**config.mk**
```make
export PLATFORM = asap7
export DESIGN_NAME = btn_pulse_gen_flat
export DESIGN_NICKNAME = d
export VERILOG_FILES = /design/src/rtl/btn_pulse_gen_if.sv /design/src/rtl/btn_pulse_gen.sv /design/src/flat_wrapper.sv
export SDC_FILE = /design/constraint.sdc
export NUM_CORES = 1
export LEC_CHECK = 0
export ABC_AREA = 1
export BUFFER_PORTS_ARGS = -buffer_cell BUFx2_ASAP7_75t_R
export CELL_PAD_IN_SITES_DETAIL_PLACEMENT = 0
export CELL_PAD_IN_SITES_GLOBAL_PLACEMENT = 1
export CORE_ASPECT_RATIO = 1.4
export CORE_UTILIZATION = 52
export CORNER = BC
export DETAILED_ROUTE_END_ITERATION = 7
export PLACE_DENSITY_LB_ADDON = 0.08
export SYNTH_ARGS = -nofsm -noshare
export SYNTH_HDL_FRONTEND = slang
export SYNTH_SLANG_ARGS = --single-unit
```
**constraint.sdc**
```tcl
# times in ps, capacitances in fF
create_clock -name clk -period 230 [get_ports clk]
set_input_delay 0 -clock clk [delete_from_list [all_inputs] [get_ports clk]]
set_output_delay 0 -clock clk [all_outputs]
set_load 0.5 [all_outputs]
```
**src/rtl/btn_pulse_gen_if.sv**
```systemverilog
// Pushbutton conditioning bus between the board-facing stimulus and btn_pulse_gen.
//   btn_raw   : raw pushbutton levels, asynchronous and bouncy, 1 = pressed
//   btn_pulse : registered one-cycle pulse per accepted press
//   btn_level : registered debounced level, 1 = held
// master drives the raw buttons and observes the conditioned outputs;
// slave is the conditioner itself.
interface btn_pulse_gen_if #(
    parameter int NUM_BTN = 3
);
    logic [NUM_BTN-1:0] btn_raw;
    logic [NUM_BTN-1:0] btn_pulse;
    logic [NUM_BTN-1:0] btn_level;

    modport master (
        output btn_raw,
        input  btn_pulse,
        input  btn_level
    );

    modport slave (
        input  btn_raw,
        output btn_pulse,
        output btn_level
    );
endinterface

```
**src/rtl/btn_pulse_gen.sv**
```systemverilog
// btn_pulse_gen: turns raw pushbuttons (bit 0 = ent, bit 1 = clr, bit 2 = change)
// into clean single-cycle command pulses and debounced levels for the lock ASM.
// Each button has a 2-flop synchronizer, a debounce FSM with a stable-cycle
// counter, and a press-edge one-shot. With ONE_HOT=1 at most one pulse bit is
// high per cycle (lowest index wins, losers are dropped, not deferred).
// Ports:
//   clk  : system clock, shared with the ASM
//   rst  : asynchronous active-high reset
//   bus  : btn_pulse_gen_if.slave (btn_raw in, btn_pulse/btn_level out)
module btn_pulse_gen #(
    parameter int NUM_BTN   = 3,
    parameter int DB_CYCLES = 500000,
    parameter int CNT_W     = 20,
    parameter int ONE_HOT   = 1
) (
    input  logic             clk,
    input  logic             rst,
    btn_pulse_gen_if.slave   bus
);
    typedef enum logic [1:0] {
        IDLE       = 2'd0,
        PRESS_WAIT = 2'd1,
        HELD       = 2'd2,
        REL_WAIT   = 2'd3
    } state_t;

    // Terminal count: DB_CYCLES-1 always fits in CNT_W bits for the legal range.
    localparam logic [CNT_W-1:0] CNT_MAX = CNT_W'(DB_CYCLES - 1);

    logic [NUM_BTN-1:0] req;        // press accepted on this edge (P_W -> HELD)
    logic [NUM_BTN-1:0] level_d;    // debounced level after this edge
    logic [NUM_BTN-1:0] pulse_d;
    logic [NUM_BTN-1:0] pulse_q;
    logic [NUM_BTN-1:0] level_q;

    generate
        for (genvar gi = 0; gi < NUM_BTN; gi++) begin : g_btn
            logic             s1_q;
            logic             s2_q;
            state_t           state_q;
            state_t           state_d;
            logic [CNT_W-1:0] cnt_q;
            logic [CNT_W-1:0] cnt_d;
            logic             req_b;

            always_ff @(posedge clk or posedge rst) begin
                if (rst) begin
                    s1_q    <= 1'b0;
                    s2_q    <= 1'b0;
                    state_q <= IDLE;
                    cnt_q   <= '0;
                end else begin
                    s1_q    <= bus.btn_raw[gi];
                    s2_q    <= s1_q;
                    state_q <= state_d;
                    cnt_q   <= cnt_d;
                end
            end

            // Counter is cleared on every state change, so it only ever
            // measures how long s2 has disagreed with the accepted level.
            always_comb begin
                state_d = state_q;
                cnt_d   = cnt_q;
                req_b   = 1'b0;
                case (state_q)
                    IDLE: begin
                        if (s2_q) begin
                            state_d = PRESS_WAIT;
                            cnt_d   = '0;
                        end
                    end
                    PRESS_WAIT: begin
                        if (!s2_q) begin
                            state_d = IDLE;
                            cnt_d   = '0;
                        end else if (cnt_q == CNT_MAX) begin
                            state_d = HELD;
                            cnt_d   = '0;
                            req_b   = 1'b1;
                        end else begin
                            cnt_d = cnt_q + CNT_W'(1);
                        end
                    end
                    HELD: begin
                        if (!s2_q) begin
                            state_d = REL_WAIT;
                            cnt_d   = '0;
                        end
                    end
                    REL_WAIT: begin
                        // Going back to HELD is release bounce: no request.
                        if (s2_q) begin
                            state_d = HELD;
                            cnt_d   = '0;
                        end else if (cnt_q == CNT_MAX) begin
                            state_d = IDLE;
                            cnt_d   = '0;
                        end else begin
                            cnt_d = cnt_q + CNT_W'(1);
                        end
                    end
                    default: begin
                        state_d = IDLE;
                        cnt_d   = '0;
                    end
                endcase
            end

            assign req[gi]     = req_b;
            assign level_d[gi] = (state_d == HELD) || (state_d == REL_WAIT);
        end
    endgenerate

    // req & -req isolates the lowest set bit.
    always_comb begin
        pulse_d = req;
        if (ONE_HOT != 0) begin
            pulse_d = req & (~req + NUM_BTN'(1));
        end
    end

    // Outputs are registered on the same edge the FSM enters HELD, so the
    // pulse and the level rise together.
    always_ff @(posedge clk or posedge rst) begin
        if (rst) begin
            pulse_q <= '0;
            level_q <= '0;
        end else begin
            pulse_q <= pulse_d;
            level_q <= level_d;
        end
    end

    assign bus.btn_pulse = pulse_q;
    assign bus.btn_level = level_q;
endmodule

```
**src/flat_wrapper.sv**
```systemverilog
// flat-port wrapper written by rule: the top's interface ports become plain ports
module btn_pulse_gen_flat 
#(
    parameter int NUM_BTN   = 3,
    parameter int DB_CYCLES = 500000,
    parameter int CNT_W     = 20,
    parameter int ONE_HOT   = 1
)
  (clk, rst, bus_btn_raw, bus_btn_pulse, bus_btn_level);
  btn_pulse_gen_if #(.NUM_BTN(NUM_BTN)) bus_i ();
  input  logic clk;
  input  logic rst;
  input wire logic [$bits(bus_i.btn_raw)-1:0] bus_btn_raw;
  output wire logic [$bits(bus_i.btn_pulse)-1:0] bus_btn_pulse;
  output wire logic [$bits(bus_i.btn_level)-1:0] bus_btn_level;
  assign bus_i.btn_raw = bus_btn_raw;
  assign bus_btn_pulse = bus_i.btn_pulse;
  assign bus_btn_level = bus_i.btn_level;
  btn_pulse_gen #(.NUM_BTN(NUM_BTN), .DB_CYCLES(DB_CYCLES), .CNT_W(CNT_W), .ONE_HOT(ONE_HOT)) u_core (.clk(clk), .rst(rst), .bus(bus_i));
endmodule
```
Yosys cells after proc, flatten, opt, wreduce, memory -nomap -nowiden

Cells that the tools add are included.

Bits in registers: 78
Input port bits: 5
Output and inout bits: 6
Logic and storage cells: 101

Add/sub/neg operators: 4
Eq/ne operators: 24
Muxes and demuxes: 48
Bitwise operators: 2
Reduce and logical (&&, ||, !) cells: 9

Operators with widths:

| operator                                                                | number |
|---|---|
| 20-bit 2-to-1 mux                                                       | 15 |
| 20-bit one-hot mux with 4 select lines                                  | 3 |
| 20-bit by 1-bit adder with 20-bit output, second input constant         | 3 |
| 20-bit by 19-bit == test with 1-bit output, second input constant       | 3 |
| 2-bit 2-to-1 mux                                                        | 18 |
| 2-bit == test, second input constant                                    | 12 |
| 2-bit one-hot mux with 4 select lines                                   | 3 |
| 1-bit 2-to-1 mux                                                        | 9 |
| 2-bit by 1-bit == test with 1-bit output, second input constant         | 3 |
| 2-bit zero test                                                         | 3 |
| 2-bit by 1-bit inequality test with 1-bit output, second input constant | 3 |
| 2-bit inequality test, second input constant                            | 3 |
| 2-bit AND reduction                                                     | 3 |
| 3-bit by 1-bit adder with 3-bit output, second input constant           | 1 |
| 3-bit bitwise AND                                                       | 1 |
| 1-bit logical OR                                                        | 3 |
| 3-bit NOT                                                               | 1 |

Logic depth before layout (Yosys ltp)

Gate-level depths: netlist of run 1.

Depth after elaboration: 7
Depth in mapped cells: 9
Mapped depth without buffers: 9

Worst setup path after synthesis of run 1

OpenSTA, ideal clock, no wires.

Path type: register -> register
Start point: register u_core.g_btn[0].cnt_q[0]
End point: register u_core.g_btn[0].cnt_q[13]
Library setup time: 14.8 ps
Arrival: 176.4 ps
Data required time: 215.2 ps
Path slack: 38.8 ps
Stages on the path, launching flop included: 8
Path buffers: 0
Clock period less this slack: 191.2 ps
Cell sequence: DFFASRHQNx1 NOR2x2 NAND2x2 INVx4 NAND2x1 OAI21x1 NAND2x2 AND3x2

Longest elaborated chain between the ends: 4
Elaborated cells on any way between the ends: 6
Classes of those cells: add/sub: 1; eq/ne: 1; mux: 4

Ends and longest elaborated chain:

| element                                                                                                | line                                     | RTL |
|---|---|---|
| start: declaration                                                                                     | btn_pulse_gen.sv:42                      | `logic [CNT_W-1:0] cnt_q;` |
| start signal: assignment                                                                               | btn_pulse_gen.sv:56                      | `cnt_q <= cnt_d;` |
| 20-bit by 1-bit adder with 20-bit output or 20-bit by 19-bit == test with 1-bit output (tied branches) | -                                        |  |
| 20-bit 2-to-1 mux (*)                                                                                  | btn_pulse_gen.sv:77, btn_pulse_gen.sv:96 |  |
| 20-bit 2-to-1 mux (on tied branches)                                                                   | btn_pulse_gen.sv:93, btn_pulse_gen.sv:74 |  |
| 20-bit one-hot mux with 4 select lines (*)                                                             | btn_pulse_gen.sv:66                      | `case (state_q)` |

Mark *: on every way between the ends. The rest lies on a longest branch, timed or not.
A chain may end at the register's enable or synchronous reset.

Worst setup path after layout of run 1

Start point: register u_core.g_btn[0].cnt_q[0]
End point: register u_core.g_btn[0].cnt_q[14]

The elaborated chain is that of the path after synthesis.

==> impl_metrics.toml, run 1 <==
[clock_tree]
cts_tree = "built"
cts_root_buffer = "BUFx4"
holdBufCountCts = 19
cts_buffers = 9
clk_pin_slew_ps = 20
cts.htree.levels = 3
postCtsSetupRepairBufs = 0
cts.path.max_buffers = 2
cts_resized = 0
clock_sinks = 75
clkLatencyLatePin_ps = 49

[global_route]
grt_max_degree = 51
grt_pass1_wl_mm = 1.88
gr-total-overflow = 0
grt_pass1_vias = 4167
grt_usage_pct = 7.82

[floorplanning]
ioPinCount = 11
die_width_um = 11.8
coreArea_um2 = 132
die-height_um = 15.8
floorplan.initialDensity_pct = 53.4
rows = 50
die_area_um2 = 187

[worst_setup_path]
cp.arrival_ps = 245
cp-end-kind = "flip-flop"
crit_path_start_kind = "flip-flop"
crit_fanout = 11
required_ps = 265
worstSetupPathType = "reg2reg"

[timing]
worstMarginPinSlew_ps = 103
hold_slack_ps = 6.84
slew_headroom_pct = 67.8
rsz0062_at_grt = "no"
max_freq_mhz = 4760
fin_crit_sh_pct = 91.4
hold_viol = 0
period_needed_ps = 210
setup_viol = 0
clock_skew_ps = 3.48
setup_tns_ps = 0
drv_slew = 0
worst_slack_ps = 19.7

[synthesis]
yosys-top-cells-area = "DFFASRHQNx1, NOR2x1, NAND2x1"
ys_seq_area_share_pct = 40.4
synth_top_area_share_pct = 40.4
ys_types = 37
synth-warning-count = 1
async_reset_ff_share_pct = 100
post_synth.cell_area_avg_um2 = 0.143
synth-seq-cells = 75
syn_area_um2 = 70.4
syn_inst = 491
yosysTopAreaCell = "DFFASRHQNx1"
synthFlopType = "DFFASRHQNx1"

[route]
dr.pass1.iters = 3
drtAntennaViolNets = 0
remaining_drc_errors = 0
totalWireLength_mm = 1.11
drt_iter0_drc = 56
vias_per_cell = 6.03
wl_per_cell_um = 1.57
vias = 4267

[layout]
multi_input_area_um2 = 37.4
diodes = 0
final_cell_mix = "DFFASRHQNx1, TIEHIx1, INVx1, NOR2x1, NAND2x1"
fin_nets = 608
drive_gt1_share_pct = 24.2
seq_area_um2 = 28.4
nFillCells = 748
area_growth_pct = 13.9

[power_and_ir_drop]
ir_drop_mv = 3.57
seqPwrFrac_pct = 42.9
p_per_area_nw_per_um2 = 9140
leakage_uw = 0.0374
finalPower_uw = 733
power_frac_comb_pct = 14.4
switching_share_pct = 38.0
clkPwrFrac_pct = 42.7
p_int_uw = 454
p_sw_uw = 279

[job]
drv_cap = 0

[worst_hold_path]
hold_path_class = "in2async"

[outcome]
outcome = "finished clean"

[placement]
io_buffers = 10
dp_slack_ps = 22.1
globalplace.congestion = 0.537
dpl.hpwl_um = 830
## synthesized netlist by cell type, drive strengths merged (2+ instances only)
cell type  instances
XOR2              18
NAND3             16
AO22              16
BUF               14
AND2              20
NOR2              75
AND3               8
NAND2             66
OR2                6
INV               74
OAI21             18
AOI21             18
OA21               4
NOR3               8
XNOR2             14
DFFASRHQN         75
AND4               4
AO21              14
OR4                2
OAI22             16
## worst paths after layout
path / depth (start not counted) / end / startpoint / slack [ps]
worst max-delay path: 6 / u_core.g_btn[0].cnt_q[14]$_DFFE_PP0P_ / u_core.g_btn[0].cnt_q[0]$_DFFE_PP0P_ / 20
worst min-delay path: 6 / u_core.g_btn[2].cnt_q[7]$_DFFE_PP0P_ / rst / 7
worst max register to register: 6 / u_core.g_btn[0].cnt_q[14]$_DFFE_PP0P_ / u_core.g_btn[0].cnt_q[0]$_DFFE_PP0P_ / 20
worst min register to register: 1 / u_core.g_btn[0].s2_q$_DFF_PP0_ / u_core.g_btn[0].s1_q$_DFF_PP0_ / 31
max in group asynchronous: 6 / u_core.g_btn[2].cnt_q[10]$_DFFE_PP0P_ / rst / 186
min in group clk: 6 / u_core.g_btn[0].s1_q$_DFF_PP0_ / bus_btn_raw[0] / 9
## power by group through the flow
stage / Combinational [uW] / Clock [uW] / Sequential (uW)
floorplan: 87.9 / 0 / 323
global placement: 97.5 / 0 / 324
detailed placement: 97.7 / 0 / 324
CTS: 105 / 317 / 315
global route: 111 / 332 / 315
finish: 105 / 313 / 315
## worst max-delay path: stages (launching register included)
cell         delay, ps
DFFASRHQNx1         58
NOR2x2              18
NAND2x2             24
NOR3x1              25
AOI21x1             38
NOR2x1              21
NOR2x1              10
## per-layer routing
metal  GRT usage [%]  wire length, um  vias to the layer above
M5              2.38               25                        0
M2              16.3              410                     2419
M7                 0                0                        -
M6                 0                0                        0
M3              17.7              632                      120
M1                 -                -                     1703
M4              1.37               45                       25
## final cells by class
type / count / share of cell area, %
Inverter: 74 / 4.20
Timing Repair Buffer: 41 / 4.02
Multi-Input combinational cell: 327 / 46.7
Clock inverter: 7 / 0.782
Sequential cell: 75 / 35.5
Tie cell: 75 / 4.09
Clock buffer: 9 / 1.15
Tap cell: 100 / 3.64
## cell families after synthesis
family,count (synthesis),synth area share (%)
XOR/XNOR,32,7.31
buffers and inverters,88,6.42
other,1,0.0621
AND/OR/NAND/NOR,205,30.3
AO/OA/AOI/OAI,90,15.5
flip-flops,75,40.4
## registers in the layout, summed over array words and instances, names as in the netlist
register / flops
u_core.g_btn.state_q: 6
u_core.g_btn.s2_q: 3
u_core.g_btn.cnt_q: 60
u_core.g_btn.s1_q: 3
u_core.bus.btn_pulse: 3
## metrics by stage
step                std cells  area [um2]  utilization [%]
global placement          673        77.2             58.5
finish                    708        80.2             60.8
detailed placement        673        77.2             58.5
CTS                       708        80.2             60.8
global route              708        80.2             60.8
floorplan                 565        73.6                -
Power figures use the tool's default switching activity.
==> run 2: changes to the inputs <==
--- a/config.mk
+++ b/config.mk
@@ -10,7 +10,7 @@
 export CELL_PAD_IN_SITES_DETAIL_PLACEMENT = 0
 export CELL_PAD_IN_SITES_GLOBAL_PLACEMENT = 1
 export CORE_ASPECT_RATIO = 1.4
-export CORE_UTILIZATION = 52
+export CORE_UTILIZATION = 40
 export CORNER = BC
 export DETAILED_ROUTE_END_ITERATION = 7
 export PLACE_DENSITY_LB_ADDON = 0.08
==> run 2 against run 1 <==
  * Via count down 0.42%
  * Largest power group is now clock
  * Worst hold slack worse by 0.25 ps
  * Largest cell class unchanged
  * Die area up 25%
  * Critical endpoint is now u_core.g_btn[0].cnt_q[3]$_DFFE_PP0P_
  * Setup slack better by 2.1 ps
==> impl_metrics.toml, run 2 (synthesis gave the netlist of run 1 again) <==
[outcome]
outcome = "finished clean"

[global_route]
grt_pass1_wl_mm = 1.96
grt_max_degree = 76
grt_usage_pct = 6.45
grt_pass1_vias = 4282
gr-total-overflow = 0

[timing]
setup_viol = 0
period_needed_ps = 208
rsz0062_at_grt = "no"
fin_crit_sh_pct = 90.5
drv_slew = 0
slew_headroom_pct = 69.0
worstMarginPinSlew_ps = 99.1
setup_tns_ps = 0
max_freq_mhz = 4800
hold_viol = 0
clock_skew_ps = 3.69

[job]
drv_cap = 0

[power_and_ir_drop]
clkPwrFrac_pct = 45.0
p_sw_uw = 282
switching_share_pct = 36.9
leakage_uw = 0.0376
p_int_uw = 482
seqPwrFrac_pct = 41.2
p_per_area_nw_per_um2 = 9430
power_frac_comb_pct = 13.8
finalPower_uw = 764
ir_drop_mv = 4.34

[layout]
nFillCells = 932
drive_gt1_share_pct = 24.2
final_cells = 722
top_register = "u_core.g_btn.cnt_q"
final_cell_mix = "DFFASRHQNx1, TIEHIx1, INVx1, NOR2x1, NAND2x1"
area_growth_pct = 15.0
final_area_um2 = 81.0
seq_area_um2 = 28.4
diodes = 0
fin_nets = 608
largest_reg_flops = 60
multi_input_area_um2 = 37.4
reg.largest.list = "u_core.g_btn.cnt_q: 60 flops, u_core.g_btn.state_q: 6 flops"

[worst_setup_path]
startpoint = "u_core.g_btn[0].cnt_q[0]$_DFFE_PP0P_"
r2r_end = "u_core.g_btn[0].cnt_q[3]$_DFFE_PP0P_"
crit_end = "u_core.g_btn[0].cnt_q[3]$_DFFE_PP0P_"
crit_path_start_kind = "flip-flop"
crit_slowest_cell = "DFFASRHQNx1"
reg2reg_depth = 6
rrSetupSlack_ps = 22
r2r-start = "u_core.g_btn[0].cnt_q[0]$_DFFE_PP0P_"
critPathTopFamily = "simple AND/OR/NAND/NOR gates"
worstSetupPathDepth = 6
cp-end-kind = "flip-flop"
path_cells = "NOR2x2 -> NAND2x2 -> NOR3x1 -> AOI21x1 -> NOR2x1 -> NOR2x1"
cp.arrival_ps = 245
worstPathBufferInverterCount = 0
worstSetupPathType = "reg2reg"
required_ps = 267
critPathMostFrequentCell = "NOR2x1"
crit_fanout = 11
critPathMaxStageDelay_ps = 58

[clock_tree]
holdBufCountCts = 18
clock_sinks = 75
postCtsSetupRepairBufs = 0
cts.htree.levels = 3
clkLatencyLatePin_ps = 49
cts_buffers = 9
cts.path.max_buffers = 2
cts_tree = "built"
clk_pin_slew_ps = 21
cts_resized = 0
cts_root_buffer = "BUFx4"

[worst_hold_path]
hold_path_class = "in2reg"

[placement]
io_buffers = 10
dpl.hpwl_um = 852
globalplace.congestion = 0.520
place_area_um2 = 77.7
place_inst = 688

[floorplanning]
rows = 57
die_area_um2 = 234
floorplan.initialDensity_pct = 40.9
die_width_um = 13.2
coreArea_um2 = 172
die-height_um = 17.7
ioPinCount = 11

[route]
drt_iter0_drc = 98
m2_length_um = 443
remaining_drc_errors = 0
wl_per_cell_um = 1.61
m4_length_um = 44
vias = 4249
drtAntennaViolNets = 0
dr.pass1.iters = 3
totalWireLength_mm = 1.16
wl_m3_um = 652
vias_per_cell = 5.89
==> run 2: cell types whose count changed in the layout (fill, tap and decap cells not counted), sizes merged <==
cell	before	now
BUF	50	51
CKINVDC	0	1
INV	81	79
==> run 2: worst min path at each step <==
| stage | from | end | slack (ps) | depth (start not counted) |
|---|---|---|---|---|
| 3_3_place_gp | bus_btn_raw[0] | u_core.g_btn[0].s1_q$_DFF_PP0_ | 1 | 1 |
| 6_report | bus_btn_raw[0] | u_core.g_btn[0].s1_q$_DFF_PP0_ | 7 | 6 |
| 4_1_cts | bus_btn_raw[1] | u_core.g_btn[1].s1_q$_DFF_PP0_ | 5 | 6 |
| 3_5_place_dp | bus_btn_raw[0] | u_core.g_btn[0].s1_q$_DFF_PP0_ | 1 | 1 |
| 2_1_floorplan | bus_btn_raw[0] | u_core.g_btn[0].s1_q$_DFF_PP0_ | -10 | 0 |
| 5_1_grt | bus_btn_raw[0] | u_core.g_btn[0].s1_q$_DFF_PP0_ | 3 | 6 |
==> run 2: final cells by class <==
| type | instances | share of cell area [%] |
|---|---|---|
| clock buffers | 10 | 1.42 |
| repair buffers | 41 | 4.00 |
| tie cells | 75 | 4.05 |
| clock inverters | 6 | 0.954 |
| flip-flops and latches | 75 | 35.1 |
| well taps | 114 | 4.11 |
| inverters | 74 | 4.16 |
| multi-input cells | 327 | 46.2 |
==> run 2: worst register-to-register path, stage by stage, from the launching register on <==
cell and delay [ps]:
DFFASRHQNx1 58, NOR2x2 18, NAND2x2 24, NOR3x1 25, AOI21x1 38, NOR2x1 22
NOR2x1 11
==> run 2: through the flow <==
| step | utilization [%] | worst slack (ps) | hold WS [ps] |
|---|---|---|---|
| 2_1_floorplan | - | 38.8 | -9.97 |
| 3_3_place_gp | 45.2 | 23.3 | 1.05 |
| 3_5_place_dp | 45.2 | 22.5 | 1.27 |
| 4_1_cts | 47.1 | 20.6 | 4.75 |
| 5_1_grt | 47.1 | 13.8 | 3.30 |
| 6_report | 47.1 | 21.8 | 6.59 |
==> run 2: power groups by stage <==
stage | logic (uW) | clock network [uW] | registers [uW]
after global placement | 98.3 | 0 | 324
after global routing | 111 | 365 | 315
after CTS | 105 | 351 | 315
final | 105 | 344 | 315
after detailed placement | 98.9 | 0 | 324
after floorplan | 87.9 | 0 | 323
==> run 2: layer usage <==
layer,vias to the layer above,share of wire [%],global-route usage [%]
M7,-,0,0
M6,0,0,0
M5,0,1.9,1.80
M4,22,3.8,1.52
M3,92,56,14.8
M2,2431,38,13.0
M1,1704,-,-
==> run 3: changes to the inputs <==
--- a/config.mk
+++ b/config.mk
@@ -6,13 +6,14 @@
 export NUM_CORES = 1
 export LEC_CHECK = 0
 export ABC_AREA = 1
-export BUFFER_PORTS_ARGS = -buffer_cell BUFx2_ASAP7_75t_R
 export CELL_PAD_IN_SITES_DETAIL_PLACEMENT = 0
 export CELL_PAD_IN_SITES_GLOBAL_PLACEMENT = 1
 export CORE_ASPECT_RATIO = 1.4
 export CORE_UTILIZATION = 40
 export CORNER = BC
 export DETAILED_ROUTE_END_ITERATION = 7
+export DONT_BUFFER_PORTS = 1
+export GPL_TIMING_DRIVEN = 0
 export PLACE_DENSITY_LB_ADDON = 0.08
 export SYNTH_ARGS = -nofsm -noshare
 export SYNTH_HDL_FRONTEND = slang
==> run 3 against run 2 <==
  * Setup slack got worse by 3.9 ps
  * Flip-flop and latch count unchanged
  * Power increased by 2.1%
  * Clock power is 3% higher
  * First-iteration DRC count fell by 37%
  * Wire length increased by 0.95%
  * Utilization is 0.19 points higher
  * Global-route usage decreased by 0.068 points
  * Sequential share of layout area down 0.14 points
  * Count of clock-buffer cells in the layout unchanged
  * Critical path depth rose by 1
  * Critical endpoint is now u_core.g_btn[0].cnt_q[13]$_DFFE_PP0P_
  * Via count fell by 0.14%
==> impl_metrics.toml, run 3 (synthesis gave the netlist of run 1 again) <==
[timing]
drv_slew = 0
worstMarginPinSlew_ps = 86.9
slew_headroom_pct = 72.8
hold_slack_ps = 6.72
setup_viol = 0
clock_skew_ps = 3.53
setup_tns_ps = 0
fin_crit_sh_pct = 92.2
period_needed_ps = 212
max_freq_mhz = 4720
hold_viol = 0
rsz0062_at_grt = "no"

[placement]
place_inst = 681
globalplace.congestion = 0.506
io_buffers = 0
dpl.hpwl_um = 867

[outcome]
outcome = "finished clean"

[route]
m4_length_um = 38
m2_length_um = 451
wl_m3_um = 657
dr.pass1.iters = 3
drtAntennaViolNets = 0
vias_per_cell = 5.89
remaining_drc_errors = 0
drt_iter0_drc = 62
vias = 4243
wl_per_cell_um = 1.63
totalWireLength_mm = 1.17

[power_and_ir_drop]
p_int_uw = 489
seqPwrFrac_pct = 40.3
clkPwrFrac_pct = 45.5
leakage_uw = 0.0377
power_frac_comb_pct = 14.2
switching_share_pct = 37.4
p_sw_uw = 291
p_per_area_nw_per_um2 = 9600
ir_drop_mv = 3.61

[worst_setup_path]
startpoint = "u_core.g_btn[0].cnt_q[0]$_DFFE_PP0P_"
crit_path_start_kind = "flip-flop"
r2r-start = "u_core.g_btn[0].cnt_q[0]$_DFFE_PP0P_"
worstPathBufferInverterCount = 1
critPathTopFamily = "simple AND/OR/NAND/NOR gates"
critPathMaxStageDelay_ps = 58
cp-end-kind = "flip-flop"
critPathMostFrequentCell = "NAND2x2"
cp.arrival_ps = 248
worstSetupPathType = "reg2reg"
crit_slowest_cell = "DFFASRHQNx1"
crit_fanout = 8
path_cells = "NOR2x2 -> NAND2x2 -> INVx4 -> NAND2x1 -> OAI21x1 -> NAND2x2 -> AND3x2"
required_ps = 265

[worst_hold_path]
hold_path_class = "in2reg"
min_from = "bus_btn_raw[2]"

[global_route]
grt_max_degree = 33
grt_pass1_vias = 4069
gr-total-overflow = 0
grt_pass1_wl_mm = 1.94
grt_usage_pct = 6.39

[clock_tree]
clk_pin_slew_ps = 21
postCtsSetupRepairBufs = 0
cts_resized = 0
clock_sinks = 75
cts_tree = "built"
cts_root_buffer = "BUFx4"
cts.htree.levels = 3
clkLatencyLatePin_ps = 49
cts.path.max_buffers = 2
cts_buffers = 9

[layout]
diodes = 0
drive_gt1_share_pct = 23.9
final_cell_mix = "DFFASRHQNx1, TIEHIx1, INVx1, NOR2x1, NAND2x1"
largest_reg_flops = 60
final_cells = 720
final_util_pct = 47.3
fin_nets = 606
area_growth_pct = 15.5
reg.largest.list = "u_core.g_btn.cnt_q: 60 flops, u_core.g_btn.state_q: 6 flops"
top_register = "u_core.g_btn.cnt_q"

[floorplanning]
die_area_um2 = 234
floorplan.initialDensity_pct = 40.9
coreArea_um2 = 172
ioPinCount = 11
die-height_um = 17.7
rows = 57
die_width_um = 13.2

[job]
drv_cap = 0
## run 3: cell types whose count changed in the layout (fill, tap and decap cells not counted), sizes merged
cell	change
BUF	-2
## run 3: power groups by stage
stage / logic (uW) / clock network [uW] / registers, uW
detailed placement: 103 / 0 / 324
global route: 117 / 378 / 315
finish: 110 / 355 / 315
global placement: 96.4 / 0 / 324
CTS: 111 / 365 / 315
floorplan: 87.9 / 0 / 323
## run 3: layout make-up
| cell class | count | area, um2 |
|---|---|---|
| fill | 927 | 90.7 |
| clock buffer | 10 | 1.15 |
| clock inverter | 6 | 0.846 |
| timing repair buffer | 25 | 2.32 |
| tap | 114 | 3.32 |
| sequential | 75 | 28.4 |
| buffer | 14 | 1.17 |
| multi-input combinational | 327 | 37.4 |
| tie | 75 | 3.28 |
| inverter | 74 | 3.37 |
## run 3: final timing paths
path | cells after the start | end | slack (ps)
setup / recovery | 7 | u_core.g_btn[0].cnt_q[13]$_DFFE_PP0P_ | 18
hold / removal | 6 | u_core.g_btn[2].s1_q$_DFF_PP0_ | 7
setup reg to reg | 7 | u_core.g_btn[0].cnt_q[13]$_DFFE_PP0P_ | 18
hold reg to reg | 1 | u_core.g_btn[2].s2_q$_DFF_PP0_ | 31
max in group asynchronous | 8 | u_core.g_btn[0].cnt_q[10]$_DFFE_PP0P_ | 139
min in group asynchronous | 6 | u_core.g_btn[1].cnt_q[14]$_DFFE_PP0P_ | 13
## run 3: what timing repair did
item                       in CTS  in global routing
hold buffers                   23                  0
setup endpoints to repair       0                  0
hold endpoints to repair       46                  0
## run 3: metrics by stage
step	total power (uW)	setup WS (ps)	instance area, um2
floorplan	411	38.8	73.6
global placement	421	22.3	77.0
detailed placement	426	21.4	77.6
CTS	790	17.3	81.3
global route	810	9.70	81.3
finish	780	18.0	81.3
## run 3: per-layer routing
metal,track usage (%),up-vias,share of wire [%]
M6,0,0,0
M7,0,-,0
M3,14.4,83,56
M5,1.98,0,2.1
M2,13.1,2435,38
M4,1.38,26,3.2
M1,-,1699,-
## run 3: tightest hold or removal path, cell delays in order
cell,delay (ps)
BUFx2,10
BUFx2,12
BUFx2,12
BUFx2,12
BUFx2,12
BUFx2,12
